--- src/rtl/p2p_matrix_mult_stream_pkg.sv ---
// p2p_pkg: shared state encoding and width helper for the point-to-point multipliers.
package p2p_pkg;
    typedef enum logic [2:0] {IDLE, LOAD_A, LOAD_B, OUT, DONE} state_t;

    function automatic int clog2(input int n);
        int r = 0;
        for (int v = n - 1; v > 0; v = v >> 1) r++;
        return r;
    endfunction
endpackage

--- src/rtl/p2p_matrix_mult_stream_if.sv ---
// p2p_matrix_mult_stream_if: element input stream, product output stream and status.
interface p2p_matrix_mult_stream_if #(parameter int DATA_W = 8);
    logic                  start;
    logic [DATA_W-1:0]     a_in;
    logic                  a_valid;
    logic [2*DATA_W-1:0]   cout;
    logic                  cout_ovf;
    logic                  cout_valid;
    logic                  cout_ready;
    logic                  busy;
    logic                  done;

    modport master(output start, a_in, a_valid, cout_ready,
                   input cout, cout_ovf, cout_valid, busy, done);
    modport slave(input start, a_in, a_valid, cout_ready,
                  output cout, cout_ovf, cout_valid, busy, done);
endinterface

--- src/rtl/p2p_matrix_mult_stream_mult_stage.sv ---
// p2p_mult_stage: full-width DATA_W x DATA_W multiply with narrow-result overflow flag.
module p2p_mult_stage #(
    parameter int DATA_W = 8,
    parameter int SIGNED = 0
) (
    input  logic [DATA_W-1:0]   i_a,
    input  logic [DATA_W-1:0]   i_b,
    output logic [2*DATA_W-1:0] o_prod,
    output logic                o_ovf
);
    logic [2*DATA_W-1:0] w_a, w_b;
    logic [DATA_W:0]     w_hi;

    // Sign-extending to full width lets one modular multiply serve both modes.
    assign w_a    = {{DATA_W{(SIGNED != 0) && i_a[DATA_W-1]}}, i_a};
    assign w_b    = {{DATA_W{(SIGNED != 0) && i_b[DATA_W-1]}}, i_b};
    assign o_prod = w_a * w_b;
    assign w_hi   = o_prod[2*DATA_W-1:DATA_W-1];
    assign o_ovf  = (SIGNED != 0) ? !(&w_hi || !(|w_hi)) : |w_hi[DATA_W:1];
endmodule

--- src/rtl/p2p_matrix_mult_stream.sv ---
// p2p_matrix_mult_stream: streams in A then B, returns element-wise products C over valid/ready.
module p2p_matrix_mult_stream
    import p2p_pkg::*;
#(
    parameter int DATA_W = 8,
    parameter int ROWS   = 4,
    parameter int COLS   = 2,
    parameter int SIGNED = 0
) (
    input logic clk,
    input logic rst,
    p2p_matrix_mult_stream_if.slave bus
);
    localparam int N  = ROWS * COLS;
    localparam int IW = clog2(N);

    state_t              r_state, w_next;
    logic [IW-1:0]       r_idx;
    logic [DATA_W-1:0]   r_buf_a [N];
    logic [2*DATA_W:0]   r_buf_c [N];
    logic [2*DATA_W-1:0] w_prod;
    logic                w_ovf, w_last, w_beat, w_acc;

    assign w_last = r_idx == IW'(N - 1);
    assign w_beat = bus.a_valid && (r_state == LOAD_A || r_state == LOAD_B);
    assign w_acc  = bus.cout_ready && r_state == OUT;

    p2p_mult_stage #(.DATA_W(DATA_W), .SIGNED(SIGNED)) u_mult (
        .i_a    (r_buf_a[r_idx]),
        .i_b    (bus.a_in),
        .o_prod (w_prod),
        .o_ovf  (w_ovf)
    );

    always_comb begin
        w_next = r_state;
        case (r_state)
            IDLE:    w_next = bus.start ? LOAD_A : IDLE;
            LOAD_A:  w_next = (w_beat && w_last) ? LOAD_B : LOAD_A;
            LOAD_B:  w_next = (w_beat && w_last) ? OUT : LOAD_B;
            OUT:     w_next = (w_acc && w_last) ? DONE : OUT;
            default: w_next = IDLE;
        endcase
    end

    // idx restarts on every state change, so each phase begins at element 0.
    always_ff @(posedge clk) begin
        if (!rst) begin
            r_state <= IDLE;
            r_idx   <= '0;
        end else begin
            r_state <= w_next;
            if (w_next != r_state) r_idx <= '0;
            else if (w_beat || w_acc) r_idx <= r_idx + 1'b1;
        end
    end

    always_ff @(posedge clk) begin
        if (r_state == LOAD_A && bus.a_valid) r_buf_a[r_idx] <= bus.a_in;
        if (r_state == LOAD_B && bus.a_valid) r_buf_c[r_idx] <= {w_ovf, w_prod};
    end

    assign bus.cout_valid             = r_state == OUT;
    assign {bus.cout_ovf, bus.cout}   = bus.cout_valid ? r_buf_c[r_idx] : '0;
    assign bus.busy                   = r_state != IDLE;
    assign bus.done                   = r_state == DONE;
endmodule

--- src/flat_wrapper.sv ---
// flat-port wrapper written by rule: the top's interface ports become plain ports
module p2p_matrix_mult_stream_flat import p2p_pkg::*;
#(
    parameter int DATA_W = 8,
    parameter int ROWS   = 4,
    parameter int COLS   = 2,
    parameter int SIGNED = 0
)
  (clk, rst, bus_start, bus_a_in, bus_a_valid, bus_cout_ready, bus_cout, bus_cout_ovf, bus_cout_valid, bus_busy, bus_done);
  p2p_matrix_mult_stream_if #(.DATA_W(DATA_W)) bus_i ();
  input logic clk;
  input logic rst;
  input wire logic [$bits(bus_i.start)-1:0] bus_start;
  input wire logic [$bits(bus_i.a_in)-1:0] bus_a_in;
  input wire logic [$bits(bus_i.a_valid)-1:0] bus_a_valid;
  input wire logic [$bits(bus_i.cout_ready)-1:0] bus_cout_ready;
  output wire logic [$bits(bus_i.cout)-1:0] bus_cout;
  output wire logic [$bits(bus_i.cout_ovf)-1:0] bus_cout_ovf;
  output wire logic [$bits(bus_i.cout_valid)-1:0] bus_cout_valid;
  output wire logic [$bits(bus_i.busy)-1:0] bus_busy;
  output wire logic [$bits(bus_i.done)-1:0] bus_done;
  assign bus_i.start = bus_start;
  assign bus_i.a_in = bus_a_in;
  assign bus_i.a_valid = bus_a_valid;
  assign bus_i.cout_ready = bus_cout_ready;
  assign bus_cout = bus_i.cout;
  assign bus_cout_ovf = bus_i.cout_ovf;
  assign bus_cout_valid = bus_i.cout_valid;
  assign bus_busy = bus_i.busy;
  assign bus_done = bus_i.done;
  p2p_matrix_mult_stream #(.DATA_W(DATA_W), .ROWS(ROWS), .COLS(COLS), .SIGNED(SIGNED)) u_core (.clk(clk), .rst(rst), .bus(bus_i));
endmodule
--- config.mk ---
export PLATFORM = ihp-sg13g2
export DESIGN_NAME = p2p_matrix_mult_stream_flat
export DESIGN_NICKNAME = d
export VERILOG_FILES = /design/src/rtl/p2p_matrix_mult_stream_pkg.sv /design/src/rtl/p2p_matrix_mult_stream_if.sv /design/src/rtl/p2p_matrix_mult_stream_mult_stage.sv /design/src/rtl/p2p_matrix_mult_stream.sv /design/src/flat_wrapper.sv
export SDC_FILE = /design/constraint.sdc
export NUM_CORES = 1
export LEC_CHECK = 0
export BUFFER_PORTS_ARGS = -buffer_cell sg13g2_buf_1
export CAP_MARGIN = 30
export CORE_MARGIN = 22
export CORE_UTILIZATION = 63
export CTS_CLUSTER_DIAMETER = 120
export CTS_CLUSTER_SIZE = 6
export DETAILED_ROUTE_END_ITERATION = 16
export PLACE_DENSITY = 0.83
export SETUP_SLACK_MARGIN = 0.4
export SYNTH_ARGS = -nofsm -noshare
export SYNTH_HDL_FRONTEND = slang
export SYNTH_HIERARCHICAL = 1
export SYNTH_SLANG_ARGS = --single-unit
--- constraint.sdc ---
create_clock -name clk -period 4.06 [get_ports clk]
set_input_delay 0.406 -clock clk [delete_from_list [all_inputs] [get_ports clk]]
set_output_delay 0.406 -clock clk [all_outputs]
set_load 0.02 [all_outputs]
# Word level (Yosys, flattened, before mapping)
# Memory sizes are Yosys's and may differ from the RTL's. A register that Yosys moved wholly into a read port is not among the register bits.
# Cells that the tools add are included.
[word_totals]
memories = 2
wordCells = 39
reg_bits = 6
out_inout_bits = 20
ramBits = 200
[classes]
eq_ne = 6
n_mux = 14
n_reduce_logical = 12
mul = 1
n_addsub = 1
n_bitwise = 1
[memory_table]
columns = ["name", "words", "word_bits", "rd", "rd_ports_with_merged_regs", "write_ports", "line", "rtl"]
rows = [
  ["u_core.r_buf_c", 8, 17, 1, 1, 1, "p2p_matrix_mult_stream.sv:20", "logic [2*DATA_W:0] r_buf_c [N];"],
  ["u_core.r_buf_a", 8, 8, 1, 1, 1, "p2p_matrix_mult_stream.sv:19", "logic [DATA_W-1:0] r_buf_a [N];"],
]
[ops]
columns = ["op", "n"]
rows = [
  ["two-way mux 17 bit", 1],
  ["multiplier 8 x 8 -> 16 bit", 1],
  ["two-way mux 3 bit", 5],
  ["case mux 3 bit (4 select lines)", 1],
  ["OR reduction 8 bit", 1],
  ["== test 3 x 2 -> 1 bit (second input constant)", 2],
  ["== test 3 bit (second input constant)", 2],
  ["logical AND 1 bit", 6],
  ["two-way mux 1 bit", 6],
  ["adder 3 x 1 -> 3 bit (second input constant)", 1],
  ["== test 3 x 1 -> 1 bit (second input constant)", 1],
  ["logical NOT 3 bit", 1],
  ["!= test 3 bit", 1],
  ["nonzero test 3 bit", 1],
  ["logical OR 1 bit", 2],
  ["two-way mux 2 bit", 1],
  ["OR reduction 2 bit", 1],
  ["inverter 1 bit", 1],
]

# Longest topological paths before layout
# Gate-level depths: netlist of the first run.
[depth]
ltp_word = 9
mapped_depth = 23

# Hierarchy
# Netlist of the first run, hierarchy kept.
[by_module_without_submodules]
columns = ["module", "seq_area_each_um2", "area_per_inst_um2", "cells_each", "instances"]
rows = [
  ["p2p_matrix_mult_stream", 10238.7, 17991.6, 658, 1],
  ["p2p_mult_stage", 0.0, 4949.2, 481, 1],
]

# Worst setup path after synthesis of the first run
# Ideal clock, no wire load.
[synth_path]
path_type = "register to register"
start = "register with a tool-made name"
end = "memory u_core/r_buf_c[0][16] (netlist name)"
period_less_slack_ns = 3.315
required_time_ns = 3.938
t_arrival_ns = 3.192
setup_ns = 0.122
path_slack_ns = 0.745
path_stages_with_launch = 23
cell_sequence = "dfrbpq_1 buf_1 buf_2 mux4_1 mux2_1 buf_8 and2_1 buf_1 or3_1 a221oi_1 xor2_1 a21o_1 nand4_1 and3_1 o21ai_1 a221oi_1 o21ai_1 or4_1 nand3_1 xor2_1 or4_1 buf_1 mux2_1"
[synth_lines]
columns = ["item", "line"]
rows = [
  ["end, declared", "p2p_matrix_mult_stream.sv:20"],
]

==> results.cfg, run 1 <==
[outcome]
status = complete, no violations

[cts]
cts-buffers-inserted = 45
clock_sinks = 209
clk_pin_slew_worst_paths_ns = 0.02
htreeDepth = 3
clk_path_buf_depth = 3
clock_latency_ns = 0.30
cts-root-buf = buf_8
tritoncts = done
cts_hold_buffers = 0

[yosys]
syn_area_um2 = 22940
synth_top_area_frac = 0.4463
yosys_warnings = 5
synth_cells = 1139
synth_top_area_cell = dfrbpq_1
synth-seq-cells = 209
synth.top_cells.by_count = mux2_1 (218), dfrbpq_1 (209), nand2_1 (103)
yosysMostFrequentCell = mux2_1
netlist_top_cells_area = dfrbpq_1 (45%), mux2_1 (17%), mux4_1 (8.3%)
synth.distinct_cells = 39
synth_top_flop_cell = dfrbpq_1
synth_area_per_cell_um2 = 20.14
synth_seq_area_share = 0.4463

[critical_path]
crit_arrival_ns = 3.67
criticalPathCategory = register to register
cp.depth = 23
cp_cell_sequence = buf_8 > buf_2 > mux4_1 > mux2_2 > nand2_1 > xnor2_1 > xnor2_1 > xnor2_1 > xor2_1 > buf_1 > a21oi_1 > nor2_1 > xor2_1 > buf_2 > o21ai_1 > o21ai_1 > buf_2 > o21ai_1 > a21oi_1 > xnor2_1 > or4_1 > buf_4 > mux2_1
worstPathRequired_ns = 4.24
start_kind = register
worst-path-buf-inv = 6
worstSetupEndpointType = register
rr_endpoint = u_core/r_buf_c[3][16]
endpoint = u_core/r_buf_c[3][16]
slowest_stage = mux4_1
regToRegSetupSlack_ns = 0.57
crit_top_cell = xnor2_1
cp_slowest_stage_delay_ns = 0.26
worst-path-max-fanout = 8
reg2reg_depth = 23
cp_top_family = XOR/XNOR gates

[pwr]
vdd_drop_max_mv = 7.788
power_uw = 7711
cellPowerDensity_nw_per_um2 = 291.1
p_leak_uw = 0.7826

[detailed_routing]
drt_iter0_markers = 493
dr.pass1.iters = 4
wl_metal4_um = 1016
drt-total-wl_um = 40350
dr_wl_metal3_um = 16080
vias = 9026
via_per_inst = 6.199
final_antenna_net_count = 0
drt-metal2-wl_um = 23260
wire_per_inst_um = 27.71
drc = 0

[timing]
max-slew-margin-rel = 0.6224
fmax_mhz = 286.2
rsz0062_at_grt = no
worstMarginPinSlew_ns = 0.9469
tns_ns = 0
worst_clock_skew_ns = 0.006017
fin_crit_sh = 0.8607
hold_violations = 0
period_minus_slack_ns = 3.494
setup_viol = 0
drv_fanout = 0
slew_violations = 0

[finish]
utilization = 0.7354
final.fill_count = 1447
nNetsFinal = 1465
syn_to_final_growth_pct = 15.45
layout-drive-gt1-share = 0.06662
n_antenna_cell = 0
design_area_um2 = 26490

[grt]
grt_pass1_vias = 9252
grt.total_usage = 0.09581
antenna_found_initial = 0
grt_max_degree = 9
grt_pass1_wl_um = 62650
grt-ovfl-total = 0

[worst_hold_path]
min_path_type = input pin to register

[floorplan]
tapCellCount = 0
die_area_um2 = 55140
die_w_um = 234.8
ioPinCount = 33
core-area_um2 = 36020
rows = 50
start_util = 0.6370
fp.dieH_um = 234.8

[place]
gp_congestion = 0.4731
place.detailed.hpwl_um = 29170
postPlaceCellArea_um2 = 24000
portBuffers = 32

[run]
cap_violations = 0
## state kept, by name (all words and copies together), names as in the netlist, named ones only
register and cells:
u_core/r_buf_c 136, u_core/r_buf_a 64, u_core/r_idx 3, u_core/r_state 3
## logic make-up after synthesis
group | synth area share
and+or+nand+nor | 0.1171
muxes | 0.2555
DFF | 0.4463
AOI/OAI and AO/OA | 0.06254
buffers and inverters | 0.06264
xor gates and xnor gates | 0.05568
other | 0.0003164
## how the worst min path moves through the flow
stage                          startpoint               endpoint  cells after the start
finish                                rst      u_core/r_state[0]                      2
global route                          rst      u_core/r_state[0]                      2
CTS                                   rst      u_core/r_state[0]                      2
detailed placement   u_core/r_buf_c[2][9]   u_core/r_buf_c[2][9]                      1
global placement     u_core/r_buf_c[0][6]   u_core/r_buf_c[0][6]                      1
floorplan           u_core/r_buf_c[4][10]  u_core/r_buf_c[4][10]                      1
## per-layer routing
layer   GRT usage  vias to the layer above  part of all wire
Metal5          0                        -                 0
Metal4  0.0006387                        0             0.025
Metal3     0.1404                      197              0.40
Metal2     0.2551                     4179              0.58
Metal1          -                     4650                 -
## placed cells by master, fill, tap and decap left out, types with 9 or more instances in the layout
| cell type | count |
|---|---|
| dfrbpq_1 | 206 |
| a22oi_1 | 13 |
| or2_1 | 14 |
| mux2_1 | 214 |
| buf_1 | 137 |
| a21o_1 | 14 |
| nor2_1 | 49 |
| o21ai_1 | 57 |
| nand3_1 | 23 |
| inv_1 | 15 |
| buf_16 | 40 |
| xor2_1 | 34 |
| a221oi_1 | 9 |
| nand2b_1 | 28 |
| a21oi_1 | 50 |
| buf_8 | 14 |
| nor3_1 | 11 |
| nor2b_1 | 14 |
| nand2_1 | 102 |
| xnor2_1 | 54 |
| tiehi | 209 |
| and2_1 | 19 |
| mux4_1 | 50 |
| buf_2 | 19 |
| nand4_1 | 11 |
## stage by stage
| step | setup slack [ns] | hold WS (ns) | std cells |
|---|---|---|---|
| after floorplan | 0.7455 | 0.2985 | 1347 |
| after global routing | 0.3400 | 0.2517 | 1456 |
| after detailed placement | 0.2685 | 0.3095 | 1361 |
| after CTS | 0.4165 | 0.2569 | 1428 |
| final | 0.5656 | 0.2810 | 1456 |
| after global placement | 0.4024 | 0.3077 | 1361 |
## area by class of cell
type	count	area [um^2]	share of cell area
Inverter	16	92.53	0.003494
Sequential cell	209	10240	0.3868
Multi-Input combinational cell	809	11280	0.4259
Tie cell	209	1517	0.05727
Timing Repair Buffer	162	1290	0.04871
Clock buffer	50	2050	0.07741
Clock inverter	1	10.89	0.0004110
## power breakdown
| group | switching, uW | total (uW) | internal, uW |
|---|---|---|---|
| Combinational | 1600 | 2540 | 937 |
| Clock | 688 | 2290 | 1610 |
| Sequential | 20.1 | 2880 | 2860 |
## repair_timing
item,CTS,global route
endpoints found under the setup margin,35,56
setup buffers,16,28
gates resized for setup,1,14
pin swaps,9,18
(Power assumes the default switching activity.)
==> run 2, diff against run 1 <==
--- a/config.mk
+++ b/config.mk
@@ -15,2 +15,3 @@
 export PLACE_DENSITY = 0.83
+export REMOVE_ABC_BUFFERS = 1
 export SETUP_SLACK_MARGIN = 0.4
==> constraint.sdc (replaced) <==
create_clock -name clk -period 4.06 [get_ports clk]
set_input_delay 0.609 -clock clk [delete_from_list [all_inputs] [get_ports clk]]
set_output_delay 0.609 -clock clk [all_outputs]
set_load 0.02 [all_outputs]
==> run 2 against run 1 <==
  * Non-clock buffer count down 13
  * Via count up 0.25%
  * Total power down 1.7%
  * Largest cell class unchanged
  * Wire length fell by 0.88%
  * Utilization is 0.42 points lower
==> results.cfg, run 2 (same netlist as run 1, synthesis figures left out) <==
[outcome]
status = complete, no violations

[timing]
setup_viol = 0
rsz0062_at_grt = no
whs_ns = 0.3136
worst_clock_skew_ns = 0.01194
fmax_mhz = 285.0
hold_violations = 0
max-slew-margin-rel = 0.6384
fin_ws_ns = 0.5509
worstMarginPinSlew_ns = 0.9067
period_minus_slack_ns = 3.509
fin_crit_sh = 0.8643
slew_violations = 0
drv_fanout = 0

[detailed_routing]
dr_wl_metal3_um = 17030
final_antenna_net_count = 0
drc = 0
wire_per_inst_um = 27.73
drt-metal2-wl_um = 21890
via_per_inst = 6.275
drt_iter0_markers = 596
dr.pass1.iters = 4
drt-total-wl_um = 39990
vias = 9049
wl_metal4_um = 1073

[run]
cap_violations = 0

[critical_path]
criticalPathCategory = register to register
worst-path-max-fanout = 8
crit_arrival_ns = 3.69
worstSetupEndpointType = register
cp_slowest_stage_delay_ns = 0.26
slowest_stage = mux4_1
start_kind = register
cp_cell_sequence = buf_1 > mux4_1 > mux2_1 > nand2_2 > xor2_1 > xnor2_1 > buf_1 > nor2b_1 > a221oi_1 > a21oi_1 > o21ai_1 > o21ai_1 > a221oi_1 > o21ai_1 > buf_1 > xnor2_1 > nor4_1 > nand2_1 > or4_1 > buf_4 > mux2_1
worstPathRequired_ns = 4.24

[place]
portBuffers = 32
place.detailed.hpwl_um = 28810
gp_congestion = 0.4679
place_ws_ns = 0.3366

[grt]
metal3_usage = 0.1468
antenna_found_initial = 0
grt_most_used_layer = Metal2
grt_use_metal2 = 0.2432
grt-ovfl-total = 0
grt.total_usage = 0.09489
grt_max_degree = 9
gr-usage-metal4 = 0.0002395
grt_pass1_vias = 9330
grt_pass1_wl_um = 62450

[finish]
final.fill_count = 1409
largest_register_ffs = 136
nNetsFinal = 1451
reg_top3 = u_core/r_buf_c: 136 flops, u_core/r_buf_a: 64 flops
layout-drive-gt1-share = 0.06103
mostFrequentLayoutCells = mux2_1 (213), tiehi (209), dfrbpq_1 (206)
layout_commonest_cell = mux2_1
syn_to_final_growth_pct = 14.80
top_register = u_core/r_buf_c
n_antenna_cell = 0

[pwr]
cellPowerDensity_nw_per_um2 = 287.7
p_leak_uw = 0.8020
vdd_drop_max_mv = 5.380

[cts]
clk_pin_slew_worst_paths_ns = 0.02
cts-root-buf = buf_8
clk_path_buf_depth = 3
tritoncts = done
htreeDepth = 3
cts_hold_buffers = 0
clock_latency_ns = 0.30
clock_sinks = 209
cts-buffers-inserted = 44

[floorplan]
tapCellCount = 0
fp.dieH_um = 234.8
ioPinCount = 33
core-area_um2 = 36020
die_area_um2 = 55140
die_w_um = 234.8
start_util = 0.6370
rows = 50

[worst_hold_path]
min_path_type = register to register
worstHoldStart = u_core/r_buf_c[1][4]
## run 2: path summary, 6_finish.rpt
check	to	slack, ns	cells after the start
hold reg to reg	u_core/r_buf_c[1][4]	0.31	1
setup reg to reg	u_core/r_buf_c[6][16]	0.55	21
hold / removal	u_core/r_buf_c[1][4]	0.31	1
setup / recovery	u_core/r_buf_c[6][16]	0.55	21
## run 2: routing by layer
| metal | part of all wire | vias up |
|---|---|---|
| Metal1 | - | 4622 |
| Metal2 | 0.55 | 4226 |
| Metal3 | 0.43 | 201 |
| Metal4 | 0.027 | 0 |
| Metal5 | 0 | - |
## run 2: worst max-delay path: cells and delay by family, from the launching register on
kind	cells	cell delay [ns]
flops	1	0.21
xor+xnor	3	0.55
buf+inv	4	0.47
mux	3	0.60
compound gates	6	0.97
simple gates	5	0.58
## run 2: cell type report
cell class | instances | area, um^2 | area share
inverter | 16 | 92.53 | 0.003514
clock inverter | 1 | 5.443 | 0.0002067
sequential | 209 | 10240 | 0.3890
multi-input combinational | 809 | 11280 | 0.4282
tie | 209 | 1517 | 0.05760
timing repair buffer | 149 | 1174 | 0.04457
clock buffer | 49 | 2027 | 0.07695
## run 2: repair_timing
| action | 4_1_cts | 5_1_grt |
|---|---|---|
| setup buffers | 11 | 23 |
| resized for setup | 0 | 14 |
| endpoints found under the hold margin | 0 | 0 |
| endpoints found under the setup margin | 16 | 48 |
| pin swaps | 4 | 23 |
## run 2: where the power goes
| group | total (uW) | switching (uW) | internal (uW) |
|---|---|---|---|
| combinational | 2420 | 1530 | 892 |
| clock | 2280 | 693 | 1590 |
| sequential | 2880 | 21.2 | 2860 |
## run 2: through the flow
| step | TNS (ns) | area, um^2 | utilization | instances | total power (uW) |
|---|---|---|---|---|---|
| 6_report | 0 | 26340 | 0.7312 | 1442 | 7576 |
| 5_1_grt | 0 | 26340 | 0.7312 | 1442 | 7916 |
| 4_1_cts | 0 | 26120 | 0.7252 | 1419 | 7455 |
| 3_5_place_dp | 0 | 23980 | 0.6658 | 1358 | 5114 |
| 3_3_place_gp | 0 | 23980 | 0.6658 | 1358 | 5047 |
| 2_1_floorplan | -27.47 | 23110 | - | 1243 | 4542 |
==> run 3, diff against run 2 <==
- CELL_PAD_IN_SITES_DETAIL_PLACEMENT: unset -> 2
- CELL_PAD_IN_SITES_GLOBAL_PLACEMENT: unset -> 2
- CORE_UTILIZATION: 63 -> 46
- MAX_ROUTING_LAYER: unset -> Metal4
- PLACE_DENSITY: 0.83 -> unset
- PLACE_DENSITY_LB_ADDON: unset -> 0.1
==> run 3 against run 2 <==
  * Register-to-register slack better by 0.02 ns
  * Die area grew 30%
  * Critical endpoint unchanged
  * Clock-buffer cell count did not move
  * Worst hold slack improved by 0.0022 ns
  * Via count down 1.1%
  * Final area is 0.95% higher
==> results.cfg, run 3 (same netlist as run 1, synthesis figures left out) <==
[cts]
cts_hold_buffers = 0
cts-root-buf = buf_8
clock_sinks = 209
tritoncts = done
clk_path_buf_depth = 3
clock_latency_ns = 0.31
clk_pin_slew_worst_paths_ns = 0.02
cts-buffers-inserted = 44
htreeDepth = 3

[pwr]
power_frac_clock = 0.295
p_sw_frac = 0.3056
vdd_drop_max_mv = 4.413
p_leak_uw = 1.523
power.share.sequential = 0.370
cellPowerDensity_nw_per_um2 = 292.7
internal_power_uw = 5403
switchingPower_uw = 2378
combPwrFrac = 0.335

[finish]
layout-drive-gt1-share = 0.07294
n_antenna_cell = 0
layout_commonest_cell = mux2_1
reg_top3 = u_core/r_buf_c: 136 flops, u_core/r_buf_a: 64 flops
stdcell_count = 1467
multi_input_area_um2 = 11310
nNetsFinal = 1476
mostFrequentLayoutCells = mux2_1 (211), tiehi (209), dfrbpq_1 (206)
top_register = u_core/r_buf_c
regArea_um2 = 10240
largest_register_ffs = 136
syn_to_final_growth_pct = 15.89
final.fill_count = 2877
utilization = 0.5433

[critical_path]
slowest_stage = dfrbpq_2
rr_endpoint = u_core/r_buf_c[6][16]
cp_slowest_stage_delay_ns = 0.26
criticalPathCategory = register to register
start_kind = register
crit_arrival_ns = 3.67
cp_cell_sequence = buf_16 > buf_2 > mux4_1 > mux2_2 > and2_1 > xnor2_1 > xor2_1 > buf_1 > a21oi_1 > o21ai_1 > nand4_1 > and3_1 > o21ai_1 > a221oi_1 > o21ai_1 > buf_2 > xnor2_1 > nor4_1 > nand2_1 > or4_1 > buf_4 > mux2_1
worstPathRequired_ns = 4.24
worstSetupEndpointType = register
regToRegSetupSlack_ns = 0.57
worst-path-max-fanout = 8
reg2reg_depth = 22
crit_top_cell = o21ai_1

[detailed_routing]
via_per_inst = 6.099
dr.pass1.iters = 4
drt_iter0_markers = 312
final_antenna_net_count = 0
vias = 8947
wire_per_inst_um = 32.17
drt-total-wl_um = 47200
drc = 0

[worst_hold_path]
worstHoldStart = u_core/r_buf_c[3][0]
min_path_type = register to register
min_path_cells = 1
hold_end = u_core/r_buf_c[3][0]

[timing]
max-slew-margin-rel = 0.5415
hold_violations = 0
whs_ns = 0.3158
slew_violations = 0
fin_ws_ns = 0.5703
tns_ns = 0
worstMarginPinSlew_ns = 1.150
setup_viol = 0
fin_crit_sh = 0.8595
period_minus_slack_ns = 3.490
rsz0062_at_grt = no
fmax_mhz = 286.6
drv_fanout = 0
worst_clock_skew_ns = 0.009765

[floorplan]
die_w_um = 267.3
core-area_um2 = 48930
fp.dieH_um = 267.3
die_area_um2 = 71460
rows = 58
ioPinCount = 33
start_util = 0.4688
tapCellCount = 0

[grt]
antenna_found_initial = 0
grt_max_degree = 9
grt_pass1_vias = 10030
grt-ovfl-total = 0
grt.total_usage = 0.1187
grt_pass1_wl_um = 72600

[place]
place.detailed.hpwl_um = 34460
portBuffers = 32
gp_congestion = 0.5898
place_ws_ns = 0.1283
place_inst = 1367

[outcome]
status = complete, no violations

[run]
cap_violations = 0
-- run 3: cell count changes in the layout (fill, tap and decap cells not counted), moves of 2 or more --
cell / change
buf_1: +15
buf_2: +10
and2_1: -3
and2_2: +3
a21oi_1: -2
a21oi_2: +2
mux2_1: -2
mux2_2: +2
nand2_1: -2
nand2_2: +2
-- run 3: worst max-delay path by stage --
| stage | startpoint | endpoint | slack, ns | cells past startpoint |
|---|---|---|---|---|
| floorplan | register | u_core/r_buf_c[1][16] | -0.72 | 17 |
| global placement | register | u_core/r_buf_c[4][16] | 0.20 | 19 |
| detailed placement | register | u_core/r_buf_c[4][16] | 0.13 | 19 |
| CTS | register | u_core/r_buf_c[0][16] | 0.40 | 21 |
| global route | register | u_core/r_buf_c[0][16] | 0.34 | 22 |
| finish | register | u_core/r_buf_c[6][16] | 0.57 | 22 |
-- run 3: stage by stage --
step | area, um^2 | power (uW)
floorplan | 23110 | 4542
global placement | 24030 | 5223
detailed placement | 24030 | 5290
CTS | 26190 | 7645
global route | 26590 | 8173
finish | 26590 | 7783
-- run 3: area by class of cell --
class                   count  area share
flip-flops and latches    209      0.3853
multi-input cells         809      0.4252
repair buffers            174     0.05248
clock buffers              49     0.07623
clock inverters             1   0.0002047
tie cells                 209     0.05705
inverters                  16    0.003481
-- run 3: repair_timing --
| action | CTS | global route |
|---|---|---|
| setup endpoints to repair | 48 | 48 |
| pin swaps | 9 | 28 |
| hold endpoints to repair | 0 | 0 |
| gates resized for setup | 4 | 31 |
| setup buffers | 15 | 35 |
-- run 3: power by group through the flow --
stage               registers (uW)  logic, uW  clock network, uW
detailed placement            2900       2390                  0
finish                        2880       2610               2300
CTS                           2880       2460               2310
global placement              2900       2330                  0
floorplan                     2890       1650                  0
global route                  2880       2900               2390
-- run 3: routing by layer --
layer,track usage,vias to the layer above,routed length (um)
Metal4,0,0,356
Metal1,-,4673,-
Metal3,0.1324,81,19940
Metal2,0.2198,4193,26900
Metal5,-,-,0
-- run 3: worst max-delay path: cells and delay by family (launching register included) --
kind | cells | cell delay (ns)
AND/OR/NAND/NOR | 6 | 0.98
multiplexers | 3 | 0.57
AO/OA/AOI/OAI | 5 | 0.57
buffers and inverters | 5 | 0.55
XOR/XNOR | 3 | 0.44
flip-flops | 1 | 0.26
